[config.mk]
export PLATFORM = ihp-sg13g2
export DESIGN_NAME = qam_symbol_slicer
export DESIGN_NICKNAME = d
export VERILOG_FILES = /design/src/rtl/qam_pkg.sv /design/src/rtl/qam_iad_chan.sv /design/src/rtl/qam_symbol_slicer.sv
export SDC_FILE = /design/constraint.sdc
export NUM_CORES = 1
export LEC_CHECK = 0
export BUFFER_PORTS_ARGS = -buffer_cell sg13g2_buf_4
export CAP_MARGIN = 10
export CORE_MARGIN = 18
export CORE_UTILIZATION = 25
export DETAILED_ROUTE_END_ITERATION = 8
export PLACE_DENSITY = 0.37
export SLEW_MARGIN = 20
export SYNTH_ARGS = -nofsm -noshare
export SYNTH_HDL_FRONTEND = slang
export SYNTH_SLANG_ARGS = --single-unit
[constraint.sdc]
create_clock -name axi_clk -period 2.9 [get_ports axi_clk]
set_input_delay 0.435 -clock axi_clk [delete_from_list [all_inputs] [get_ports axi_clk]]
set_output_delay 0.435 -clock axi_clk [all_outputs]
set_load 0.01 [all_outputs]
[src/rtl/qam_pkg.sv]
// Shared definitions for the 16-QAM symbol slicer: sample width, Gray levels,
// FSM state type and the per-channel decision helper.
package qam_pkg;

  localparam int DEMULT_W = 18;

  localparam logic [1:0] QAM_GRAY_NEG3 = 2'b00;
  localparam logic [1:0] QAM_GRAY_NEG1 = 2'b01;
  localparam logic [1:0] QAM_GRAY_POS1 = 2'b11;
  localparam logic [1:0] QAM_GRAY_POS3 = 2'b10;

  typedef enum logic {
    IDLE = 1'b0,
    RUN  = 1'b1
  } slicer_state_t;

  // Maps the three threshold comparisons (>= +T, >= 0, >= -T) to a Gray level.
  function automatic logic [1:0] gray_level(input logic ge_pos,
                                            input logic ge_zero,
                                            input logic ge_neg);
    logic [1:0] lvl;
    if (ge_pos)       lvl = QAM_GRAY_POS3;
    else if (ge_zero) lvl = QAM_GRAY_POS1;
    else if (ge_neg)  lvl = QAM_GRAY_NEG1;
    else              lvl = QAM_GRAY_NEG3;
    return lvl;
  endfunction

endpackage

[src/rtl/qam_iad_chan.sv]
// One integrate-and-dump channel: accumulates samples of a symbol and, on dump,
// registers the final sum together with its 2-bit Gray decision.
module qam_iad_chan
  import qam_pkg::*;
#(
  parameter int                      ACC_W  = 22,
  parameter logic signed [ACC_W-1:0] THRESH = '0
) (
  input  logic                       clk,
  input  logic                       rst_n,
  input  logic signed [DEMULT_W-1:0] sample,
  input  logic                       load,
  input  logic                       add,
  input  logic                       dump,
  output logic signed [ACC_W-1:0]    acc_out,
  output logic [1:0]                 bits
);

  localparam logic signed [ACC_W-1:0] NEG_THRESH = -THRESH;

  logic signed [ACC_W-1:0] sample_ext;
  logic signed [ACC_W-1:0] sum;
  logic signed [ACC_W-1:0] acc_reg;
  logic signed [ACC_W-1:0] acc_out_reg;
  logic [1:0]              bits_reg;
  logic                    ge_pos;
  logic                    ge_zero;
  logic                    ge_neg;

  assign sample_ext = ACC_W'(sample);
  assign sum        = acc_reg + sample_ext;

  // The decision is taken on the sum that includes the last sample of the symbol.
  assign ge_pos  = (sum >= THRESH);
  assign ge_zero = ~sum[ACC_W-1];
  assign ge_neg  = (sum >= NEG_THRESH);

  always_ff @(posedge clk or negedge rst_n) begin
    if (!rst_n) begin
      acc_reg     <= '0;
      acc_out_reg <= '0;
      bits_reg    <= 2'b00;
    end else begin
      if (load) begin
        acc_reg <= sample_ext;
      end else if (add || dump) begin
        acc_reg <= sum;
      end
      if (dump) begin
        acc_out_reg <= sum;
        bits_reg    <= gray_level(ge_pos, ge_zero, ge_neg);
      end
    end
  end

  assign acc_out = acc_out_reg;
  assign bits    = bits_reg;

endmodule

[src/rtl/qam_symbol_slicer.sv]
// Integrate-and-dump matched filter plus 16-QAM hard slicer for demodulated I/Q
// products; the FSM tracks symbol alignment from sym_sync and flags realigns.
module qam_symbol_slicer
  import qam_pkg::*;
#(
  parameter  int SPS           = 16,
  parameter  int THRESH_SAMPLE = 8192,
  localparam int ACC_W         = DEMULT_W + $clog2(SPS)
) (
  input  logic                       axi_clk,
  input  logic                       axi_rstn,
  input  logic                       demult_valid,
  input  logic signed [DEMULT_W-1:0] demult_i,
  input  logic signed [DEMULT_W-1:0] demult_q,
  input  logic                       sym_sync,
  output logic                       sym_valid,
  output logic [3:0]                 sym_data,
  output logic signed [ACC_W-1:0]    acc_i,
  output logic signed [ACC_W-1:0]    acc_q,
  output logic                       align_err,
  output logic                       locked
);

  localparam int                      CNT_W    = $clog2(SPS);
  localparam logic [CNT_W-1:0]        CNT_LAST = CNT_W'(SPS - 1);
  localparam logic [CNT_W-1:0]        CNT_ONE  = CNT_W'(1);
  localparam logic signed [ACC_W-1:0] THRESH   = ACC_W'(THRESH_SAMPLE * SPS);

  slicer_state_t    state_reg;
  slicer_state_t    state_next;
  logic [CNT_W-1:0] cnt_reg;
  logic [CNT_W-1:0] cnt_next;
  logic             sym_valid_reg;
  logic             align_err_reg;
  logic             locked_reg;
  logic             load;
  logic             add;
  logic             dump;
  logic             realign;
  logic [1:0]       bits_i;
  logic [1:0]       bits_q;

  // Per-sample control decode; a sync on any non-first sample (including the
  // last one) restarts the symbol instead of dumping it.
  always_comb begin
    load       = 1'b0;
    add        = 1'b0;
    dump       = 1'b0;
    realign    = 1'b0;
    cnt_next   = cnt_reg;
    state_next = state_reg;
    if (demult_valid) begin
      case (state_reg)
        IDLE: begin
          if (sym_sync) begin
            load       = 1'b1;
            cnt_next   = CNT_ONE;
            state_next = RUN;
          end
        end
        RUN: begin
          if (sym_sync && (cnt_reg != '0)) begin
            load     = 1'b1;
            realign  = 1'b1;
            cnt_next = CNT_ONE;
          end else if (cnt_reg == '0) begin
            load     = 1'b1;
            cnt_next = CNT_ONE;
          end else if (cnt_reg == CNT_LAST) begin
            dump     = 1'b1;
            cnt_next = '0;
          end else begin
            add      = 1'b1;
            cnt_next = cnt_reg + CNT_ONE;
          end
        end
        default: begin
          state_next = IDLE;
          cnt_next   = '0;
        end
      endcase
    end
  end

  always_ff @(posedge axi_clk or negedge axi_rstn) begin
    if (!axi_rstn) begin
      state_reg     <= IDLE;
      cnt_reg       <= '0;
      sym_valid_reg <= 1'b0;
      align_err_reg <= 1'b0;
      locked_reg    <= 1'b0;
    end else begin
      state_reg     <= state_next;
      cnt_reg       <= cnt_next;
      sym_valid_reg <= dump;
      align_err_reg <= realign;
      locked_reg    <= (state_next == RUN);
    end
  end

  qam_iad_chan #(
    .ACC_W (ACC_W),
    .THRESH(THRESH)
  ) u_chan_i (
    .clk    (axi_clk),
    .rst_n  (axi_rstn),
    .sample (demult_i),
    .load   (load),
    .add    (add),
    .dump   (dump),
    .acc_out(acc_i),
    .bits   (bits_i)
  );

  qam_iad_chan #(
    .ACC_W (ACC_W),
    .THRESH(THRESH)
  ) u_chan_q (
    .clk    (axi_clk),
    .rst_n  (axi_rstn),
    .sample (demult_q),
    .load   (load),
    .add    (add),
    .dump   (dump),
    .acc_out(acc_q),
    .bits   (bits_q)
  );

  assign sym_valid = sym_valid_reg;
  assign sym_data  = {bits_i, bits_q};
  assign align_err = align_err_reg;
  assign locked    = locked_reg;

endmodule

==> summary.md, run 1 <==
| Metric | Value |
|---|---|
| WL Metal4 | 278 um |
| DR vias | 7,346 |
| Congestion Overflow GR | 0 |
| CP max-delay cell | a221oi_1 |
| Fin crit period | 2440 ps |
| Top layer in use | Metal4 |
| Tcrit/Tclk final | 84.3% |
| Mean routed wirelength per cell | 30.4 um |
| Worst EP arrival | 2630 ps |
| Synthesized area per cell | 13.3 um^2 |
| Nets@finish | 1,178 |
| Clk slew on worst S/H paths | 30 ps |
| Crit path max fanout | 6 |
| Cell Area, Placed | 15,000 um^2 |
| Skew-Pair Late Insertion Delay | 300 ps |
| Largest buffer count on any clock path | 2 |
| YS warnings | 1 |
| Setup TNS | 0 ps |
| Power per standard cell area | 429 nW/um^2 |
| First-pass GRT wire length | 53,300 um |
| Max-fanout violation count | 1 |
| Post-synth cell types | 33 |
| PortBufs | 90 |
| Fin. Hold Viols | 0 |
| Critical Path End Type | flop |
| Ys flop type | dfrbpq_1 |
| Register bit total from synthesis | 99 |
| Post-route Metal2 wirelength | 18,800 um |
| DRT Pass-1 Iters | 4 |
| Initial Util | 25.3% |
| Register area share after synthesis | 34.5% |
| Tap Cells | 0 |
| Die Height | 273 um |
| Final HPWL DP | 27,500 um |
| Diode count | 0 |
| Unrepaired setup endpoints after global routing | no |
| WL final | 34,900 um |
| TritonCTS sink count | 99 |
| Total of max-cap violations | 0 |
| Post-Synthesis Cells | 1,058 |
| Cell chain of the critical path | nand3_1, a221oi_1, nor2_2, nor4_1, or4_1, nand3_1, a21oi_1, or3_1, and4_1, o21ai_1, a221oi_1, or3_1 |
| Vias per cell | 6.39 |
| Initial DRC count | 318 |
| Die width | 273 um |
| I/O pins | 91 |
| Post-route ant nets | 0 |
| Post-synth top cells | 162 x o21ai_1, 109 x buf_1, 99 x dfrbpq_1 |
| Post-Syn Nets | 1,098 |
| Slew headroom | 83.0% |
| Failing checks | fanout limit |
| Worst setup SP type | flop |
| GP Congestion | 0.475 |
| Hold-fix buffer count after cts | 0 |
| Post-CTS setup buffers | 0 |
| Share of the synthesized area in the top cell type | 34.5% |
| Synthesized area | 14,000 um^2 |
| Clock Tree Root | buf_8 |
| Vias in the first global route | 7,624 |
| Metal3 WL | 15,900 um |
| Fmax achieved | 409 MHz |
| Outcome | finished, violations left |
| DRC errors left | 0 |
| Final non-filler cell area | 15,800 um^2 |
| Initial antenna violation count | 0 |
| Final Setup Violations | 0 |
| TritonCTS clock tree | done |
| Number of gates resized after CTS | 0 |
| GRT Util Overall | 6.21% |
| Setup CP Type | flop to flop |
| Largest net degree at the start of global routing | 17 |
| Max Slew Vio Count | 0 |
| Dominant cells by area after synthesis | dfrbpq_1 35%, o21ai_1 10%, xnor2_1 5.8%, buf_1 5.6%, nand2_1 5.0% |
| Worst setup margin | 456 ps |
| Std-Cell Rows | 62 |
| Largest stage delay, worst path | 310 ps |
| Leak pwr | 2540 nW |
| Final Skew | 4.76 ps |
| Core area | 55,500 um^2 |
| Hold WC Path Type | flop to flop |
| Max IR drop VDD | 6.97 mV |
| Worst slack at placement | 224 ps |
| Post-synth top area cell | dfrbpq_1 |
| CP required | 3090 ps |
| Worst-Margin Slew | 427 ps |
| CTS HTree Levels | 4 |
| Area growth, synth to finish | 12.8% |
| Die area | 74,500 um^2 |
| Share of layout cells above drive strength 1 | 10.4% |
| CTS buffer count | 17 |
| Count leader, synth | o21ai_1 |
## placed cells by master, fill, tap and decap left out, drive strengths merged
| cell | netlist | layout |
|---|---|---|
| buf | 130 | 208 |
| o21ai | 162 | 162 |
| dfrbpq | 99 | 99 |
| nand2 | 97 | 97 |
| nor2 | 87 | 87 |
| a21oi | 72 | 72 |
| xnor2 | 56 | 56 |
| inv | 43 | 56 |
| nand3 | 38 | 38 |
| a22oi | 34 | 34 |
| nor3 | 33 | 33 |
| a221oi | 29 | 29 |
| a21o | 25 | 25 |
| xor2 | 21 | 21 |
| and2 | 20 | 20 |
| or2 | 20 | 20 |
| mux2 | 20 | 20 |
| nand2b | 18 | 18 |
| nand4 | 9 | 9 |
| nor2b | 9 | 9 |
| or3 | 9 | 9 |
| nor4 | 9 | 9 |
| and3 | 7 | 7 |
| nand3b | 4 | 4 |
| and4 | 4 | 4 |
| or4 | 3 | 3 |
## kinds of logic after synthesis
family	Yosys count	synth area share, %
AOI/OAI and AO/OA	322	23.3
xor gates and xnor gates	77	7.96
buffers and inverters	173	9.24
DFF	99	34.5
muxes	20	2.58
and+or+nand+nor	367	22.4
## critical path: cells and delay by family, from the launching register on
kind | cells | cell delay (ps)
AND/OR/NAND/NOR | 8 | 1410
flip-flops | 1 | 240
AO/OA/AOI/OAI | 4 | 670
## final timing paths
path	from	end	slack (ps)	depth (start not counted)
hold reg to reg	u_chan_q.acc_out[19]$_DFFE_PN0P_	u_chan_q.acc_out[19]$_DFFE_PN0P_	280	2
min in group asynchronous	axi_rstn	u_chan_q.acc_out[3]$_DFFE_PN0P_	360	1
hold / removal	u_chan_q.acc_out[19]$_DFFE_PN0P_	u_chan_q.acc_out[19]$_DFFE_PN0P_	280	2
setup / recovery	u_chan_i.acc_reg[1]$_DFFE_PN0P_	u_chan_i.bits[0]$_DFFE_PN0P_	460	12
max in group asynchronous	axi_rstn	u_chan_q.acc_reg[5]$_DFFE_PN0P_	1820	4
setup reg to reg	u_chan_i.acc_reg[1]$_DFFE_PN0P_	u_chan_i.bits[0]$_DFFE_PN0P_	460	12
## stage by stage
| step | utilization (%) | total power, mW | hold WS (ps) | cells |
|---|---|---|---|---|
| floorplan | - | 4.88 | 287 | 1058 |
| global placement | 27.1 | 5.52 | 278 | 1119 |
| detailed placement | 27.1 | 5.51 | 279 | 1119 |
| CTS | 28.6 | 6.86 | 279 | 1149 |
| global route | 28.6 | 7.29 | 280 | 1149 |
| finish | 28.6 | 6.79 | 282 | 1149 |
## metal layers
layer	vias up	GRT usage, %
Metal5	-	0
Metal4	0	0
Metal3	77	10.5
Metal2	3392	14.8
Metal1	3877	-
## layout make-up
class / count / area, um^2
fill: 3862 / 39600
multi-input combinational: 786 / 7890
sequential: 99 / 4850
timing repair buffer: 191 / 2040
clock buffer: 17 / 749
inverter: 43 / 236
clock inverter: 13 / 70.8
## report_power, final
group	internal (mW)	total (mW)	switching (mW)
Clock	0.840	1.32	0.474
Sequential	2.33	2.63	0.299
Combinational	1.21	2.84	1.63
Power figures use the tool's default switching activity.
==> run 2, diff against run 1 <==
Clock period 2.9 ns to 2.5 ns, I/O delays scaled along.
==> run 2 against run 1 <==
Cell area up 0.91%. Wire length down 0.91%. Power up 17%. Final cell count up 1.7%. Sequential cell count unchanged. First-iteration DRC count up 42%. Utilization up 0.26 points. The run still ends with fanout limit unresolved. Largest cell class unchanged.
==> summary.md, run 2 (synthesized netlist as in run 1, its figures left out) <==
| Metric | Value |
|---|---|
| I/O pins | 91 |
| RR Endpoint | u_chan_i.bits[0]$_DFFE_PN0P_ |
| Setup TNS | 0 ps |
| Diode count | 0 |
| Slew headroom | 78.7% |
| TritonCTS sink count | 99 |
| Die width | 273 um |
| Mean routed wirelength per cell | 29.6 um |
| Critical Path End Type | flop |
| Fin crit period | 2220 ps |
| GRT Util Overall | 6.19% |
| Initial DRC count | 452 |
| Die Height | 273 um |
| Number of gates resized after CTS | 0 |
| Crit path max-delay family | compound AO/OA/AOI/OAI gates |
| Hold WC Path Type | input pin to flop |
| Most common cell after layout, fill and taps aside | o21ai_1 |
| GP Congestion | 0.470 |
| DR vias | 7,378 |
| Fmax achieved | 451 MHz |
| Clk slew on worst S/H paths | 30 ps |
| Final HPWL DP | 27,200 um |
| Reg2Reg Depth | 13 |
| Std-Cell Rows | 62 |
| Leak pwr | 2530 nW |
| Setup CP Type | flop to flop |
| Core area | 55,500 um^2 |
| Failing checks | fanout limit |
| CP required | 2690 ps |
| Final Skew | 23.5 ps |
| Largest buffer count on any clock path | 2 |
| Cell chain of the critical path | nand3_1, buf_1, nand3b_1, o21ai_1, or4_1, nand3_1, a21oi_2, a21oi_2, o21ai_1, and3_1, o21ai_1, a221oi_1, or3_1 |
| R2R Setup Slk | 280 ps |
| Total of max-cap violations | 0 |
| Skew-Pair Late Insertion Delay | 320 ps |
| DRT Pass-1 Iters | 5 |
| Congestion Overflow GR | 0 |
| Most used cell, CP | o21ai_1 |
| WL final | 34,600 um |
| HP Start | demult_q[14] |
| Worst EP arrival | 2410 ps |
| Vias per cell | 6.31 |
| Unrepaired setup endpoints after global routing | no |
| Buf/Inv on CP | 1 |
| Largest stage delay, worst path | 230 ps |
| TritonCTS clock tree | done |
| CTS buffer count | 17 |
| Crit path max fanout | 6 |
| Worst setup SP type | flop |
| CP max-delay cell | dfrbpq_1 |
| Post-route ant nets | 0 |
| Min-Delay Path Depth | 3 |
| Initial Util | 25.3% |
| Hold-fix buffer count after cts | 0 |
| Final Setup Violations | 0 |
| Power per standard cell area | 496 nW/um^2 |
| Largest net degree at the start of global routing | 17 |
| Area growth, synth to finish | 13.9% |
| Worst-Margin Slew | 535 ps |
| Worst min-delay path endpoint | u_chan_q.acc_reg[14]$_DFFE_PN0P_ |
| Initial antenna violation count | 0 |
| FF-to-FF Start | u_chan_i.acc_reg[1]$_DFFE_PN0P_ |
| Clock Tree Root | buf_8 |
| Die area | 74,500 um^2 |
| Final Power | 7.92 mW |
| Post-CTS setup buffers | 0 |
| Fin. Hold Viols | 0 |
| PortBufs | 90 |
| Commonest non-fill, non-tap cells in the layout | 162 x o21ai_1, 120 x buf_1, 99 x dfrbpq_1, 97 x nand2_1, 90 x buf_4 |
| Vias in the first global route | 7,743 |
| Max Slew Vio Count | 0 |
| DRC errors left | 0 |
| Max-fanout violation count | 1 |
| Nets@finish | 1,198 |
| Tap Cells | 0 |
| Share of layout cells above drive strength 1 | 10.1% |
| CTS HTree Levels | 4 |
| Max IR drop VDD | 10.9 mV |
| Outcome | finished, violations left |
| First-pass GRT wire length | 53,600 um |
| Tcrit/Tclk final | 88.7% |
[run 2: cell count changes in the layout (fill, tap and decap cells not counted)]
cell	previous run	this run
buf_2	2	1
buf_1	99	120
[run 2: cell type report]
cell class	count	area, um^2
Timing Repair Buffer	211	2190
Inverter	43	236
Multi-Input combinational cell	786	7890
Sequential cell	99	4850
Clock buffer	17	749
Fill cell	3889	39500
Clock inverter	13	70.8
[run 2: metrics by stage]
stage,hold slack (ps),std cells,worst slack (ps),util (%),area [um^2]
5_1_grt,183,1169,14.0,28.8,16000
3_5_place_dp,279,1139,51.5,27.3,15200
3_3_place_gp,276,1139,110,27.3,15200
4_1_cts,218,1169,276,28.8,16000
2_1_floorplan,287,1058,172,-,14000
6_report,240,1169,281,28.8,16000
[run 2: report_power, final]
part | internal (mW) | switching, mW
registers | 2.70 | 0.349
logic | 1.46 | 1.89
clock network | 0.975 | 0.544
total | 5.14 | 2.78
[run 2: worst max-delay path by stage]
stage / to / depth (start not counted) / slack [ps] / from
2_1_floorplan: u_chan_i.bits[0]$_DFFE_PN0P_ / 15 / 170 / demult_i[0]
3_3_place_gp: u_chan_i.bits[0]$_DFFE_PN0P_ / 14 / 110 / demult_i[0]
3_5_place_dp: u_chan_i.acc_reg[20]$_DFFE_PN0P_ / 14 / 50 / demult_i[0]
4_1_cts: u_chan_i.bits[0]$_DFFE_PN0P_ / 13 / 280 / u_chan_i.acc_reg[1]$_DFFE_PN0P_
5_1_grt: u_chan_i.bits[0]$_DFFE_PN0P_ / 13 / 10 / u_chan_i.acc_reg[1]$_DFFE_PN0P_
6_report: u_chan_i.bits[0]$_DFFE_PN0P_ / 13 / 280 / u_chan_i.acc_reg[1]$_DFFE_PN0P_
[run 2: worst min-delay path: cells and delay by family]
kind	cells	cell delay, ps
compound gates	2	80
buf+inv	1	70
[run 2: routing by layer]
metal	vias up	wire (um)	global-route usage (%)
Metal3	76	15600	10.3
Metal4	0	349	0
Metal2	3375	18600	14.9
Metal5	-	0	0
Metal1	3927	-	-
==> run 3, diff against run 2 <==
Settings changed: GPL_ROUTABILITY_DRIVEN set to 0, PLACE_DENSITY 0.37 to 0.41.
==> run 3 against run 2 <==
The run still ends with fanout limit unresolved. Global-route usage decreased by 0.053 points. Maximum frequency about the same. Register-to-register slack about the same. Sequential share of layout area decreased by 0.16 points. Clock skew decreased by 17 ps. Critical path type unchanged. Critical endpoint unchanged. Utilization increased by 0.15 points. Non-clock buffer count increased by 9. Clock power about the same.
==> summary.md, run 3 (synthesized netlist as in run 1, its figures left out) <==
| Metric | Value |
|---|---|
| TritonCTS clock tree | done |
| Cell Area, Placed | 15,200 um^2 |
| Fin. Hold Viols | 0 |
| DRC errors left | 0 |
| Tap Cells | 0 |
| RR Endpoint | u_chan_i.bits[0]$_DFFE_PN0P_ |
| Most used cell, CP | a221oi_1 |
| Die width | 273 um |
| Commonest non-fill, non-tap cells in the layout | 162 x o21ai_1, 125 x buf_1, 99 x dfrbpq_1, 97 x nand2_1, 90 x buf_4 |
| Fin crit period | 2220 ps |
| Hold-fix buffer count after cts | 0 |
| Fillers | 3,834 |
| Final Skew | 7.03 ps |
| Reg area | 4850 um^2 |
| TritonCTS sink count | 99 |
| Clk slew on worst S/H paths | 30 ps |
| Die area | 74,500 um^2 |
| Failing checks | fanout limit |
| Post-route ant nets | 0 |
| Placed instance count | 1,146 |
| Initial Util | 25.3% |
| Initial DRC count | 394 |
| Diode count | 0 |
| Max Slew Vio Count | 0 |
| Most common cell after layout, fill and taps aside | o21ai_1 |
| GRT Metal4 Usage | 0% |
| CP Capture Point | u_chan_i.bits[0]$_DFFE_PN0P_ |
| GRT Util Overall | 6.13% |
| Tcrit/Tclk final | 88.8% |
| Outcome | finished, violations left |
| Critical Path End Type | flop |
| First-pass GRT wire length | 52,700 um |
| CTS buffer count | 17 |
| Worst setup margin | 280 ps |
| Mean routed wirelength per cell | 29.2 um |
| PortBufs | 90 |
| Skew-Pair Late Insertion Delay | 310 ps |
| Total of max-cap violations | 0 |
| Metal3 Track Usage GR | 10.2% |
| Setup CP Type | flop to flop |
| Max IR drop VDD | 5.84 mV |
| Largest net degree at the start of global routing | 17 |
| WL Metal4 | 391 um |
| Vias per cell | 6.33 |
| Clock Tree Root | buf_8 |
| Fmax achieved | 451 MHz |
| Final HPWL DP | 26,800 um |
| Reg2Reg Depth | 12 |
| Nets@finish | 1,207 |
| Slew headroom | 83.9% |
| Hold WC Path Type | input pin to flop |
| CP max-delay cell | or4_1 |
| Max-fanout violation count | 1 |
| Vias in the first global route | 7,642 |
| CP required | 2690 ps |
| Die Height | 273 um |
| Congestion Overflow GR | 0 |
| Final Setup Violations | 0 |
| Initial antenna violation count | 0 |
| Setup TNS | 0 ps |
| Final Power | 7.96 mW |
| Worst-Margin Slew | 405 ps |
| Final non-filler cell area | 16,100 um^2 |
| I/O pins | 91 |
| Area occupied by multi-input gates | 7900 um^2 |
| GR Metal2 Demand/Resource | 14.8% |
| Top Usage Layer GRT | Metal2 |
| Cell chain of the critical path | nand2_1, a221oi_1, nand2_1, or4_1, nand3_1, a21oi_2, a221oi_1, or3_1, and4_1, o21ai_1, a221oi_1, or3_1 |
| Largest buffer count on any clock path | 2 |
| Metal3 WL | 15,400 um |
| Worst setup SP type | flop |
| Non-filler instance count after layout | 1,178 |
| Std-Cell Rows | 62 |
| DRT Pass-1 Iters | 5 |
| Area growth, synth to finish | 14.4% |
| Share of layout cells above drive strength 1 | 10.4% |
| Crit path max fanout | 6 |
| Power per standard cell area | 495 nW/um^2 |
| WL final | 34,300 um |
| DR vias | 7,455 |
| Largest stage delay, worst path | 270 ps |
| FF-to-FF Start | u_chan_i.acc_reg[7]$_DFFE_PN0P_ |
| R2R Setup Slk | 280 ps |
| Leak pwr | 2530 nW |
| Crit. Startpoint | u_chan_i.acc_reg[7]$_DFFE_PN0P_ |
| Worst slack at placement | 75.5 ps |
| Unrepaired setup endpoints after global routing | no |
| Core area | 55,500 um^2 |
| CTS HTree Levels | 4 |
| Worst EP arrival | 2410 ps |
| Post-route Metal2 wirelength | 18,500 um |
## run 3: cell count changes in the layout (fill, tap and decap cells not counted), sizes merged
cell,delta
buf,+9
## run 3: timing repair
item,4_1_cts,5_1_grt
setup buffers,0,2
gates resized for setup,0,1
setup endpoints to repair,0,1
## run 3: metrics by stage
step | util (%) | hold WS (ps)
floorplan | - | 287
CTS | 28.9 | 202
detailed placement | 27.4 | 278
global route | 29.0 | 210
finish | 29.0 | 245
global placement | 27.4 | 276
## run 3: final cells by class
| class | count | share of cell area (%) |
|---|---|---|
| Inverter | 43 | 1.47 |
| Timing Repair Buffer | 220 | 14.1 |
| Clock inverter | 13 | 0.440 |
| Sequential cell | 99 | 30.2 |
| Clock buffer | 17 | 4.66 |
| Multi-Input combinational cell | 786 | 49.2 |
## run 3: how the worst min path moves through the flow
| stage | startpoint | endpoint | slack (ps) | depth (start not counted) |
|---|---|---|---|---|
| 2_1_floorplan | u_chan_i.acc_out[0]$_DFFE_PN0P_ | u_chan_i.acc_out[0]$_DFFE_PN0P_ | 290 | 2 |
| 3_3_place_gp | u_chan_q.acc_out[9]$_DFFE_PN0P_ | u_chan_q.acc_out[9]$_DFFE_PN0P_ | 280 | 2 |
| 3_5_place_dp | u_chan_q.acc_out[12]$_DFFE_PN0P_ | u_chan_q.acc_out[12]$_DFFE_PN0P_ | 280 | 2 |
| 4_1_cts | demult_q[12] | u_chan_q.acc_reg[12]$_DFFE_PN0P_ | 200 | 3 |
| 5_1_grt | demult_q[12] | u_chan_q.acc_reg[12]$_DFFE_PN0P_ | 210 | 3 |
| 6_report | demult_i[10] | u_chan_i.acc_reg[10]$_DFFE_PN0P_ | 250 | 3 |
## run 3: where the power goes
group | switching [mW] | internal [mW] | total [mW]
Sequential | 0.346 | 2.70 | 3.05
Combinational | 1.89 | 1.49 | 3.38
Clock | 0.552 | 0.975 | 1.53
## run 3: per-layer routing
| metal | up-vias | part of all wire (%) |
|---|---|---|
| Metal3 | 80 | 45 |
| Metal1 | 3936 | - |
| Metal4 | 2 | 1.1 |
| Metal5 | - | 0.073 |
| Metal2 | 3437 | 54 |
## run 3: worst max-delay path: cells and delay by family (launching register included)
family / cells / cell delay (ps)
AO/OA/AOI/OAI: 5 / 730
AND/OR/NAND/NOR: 7 / 1150
flip-flops: 1 / 230
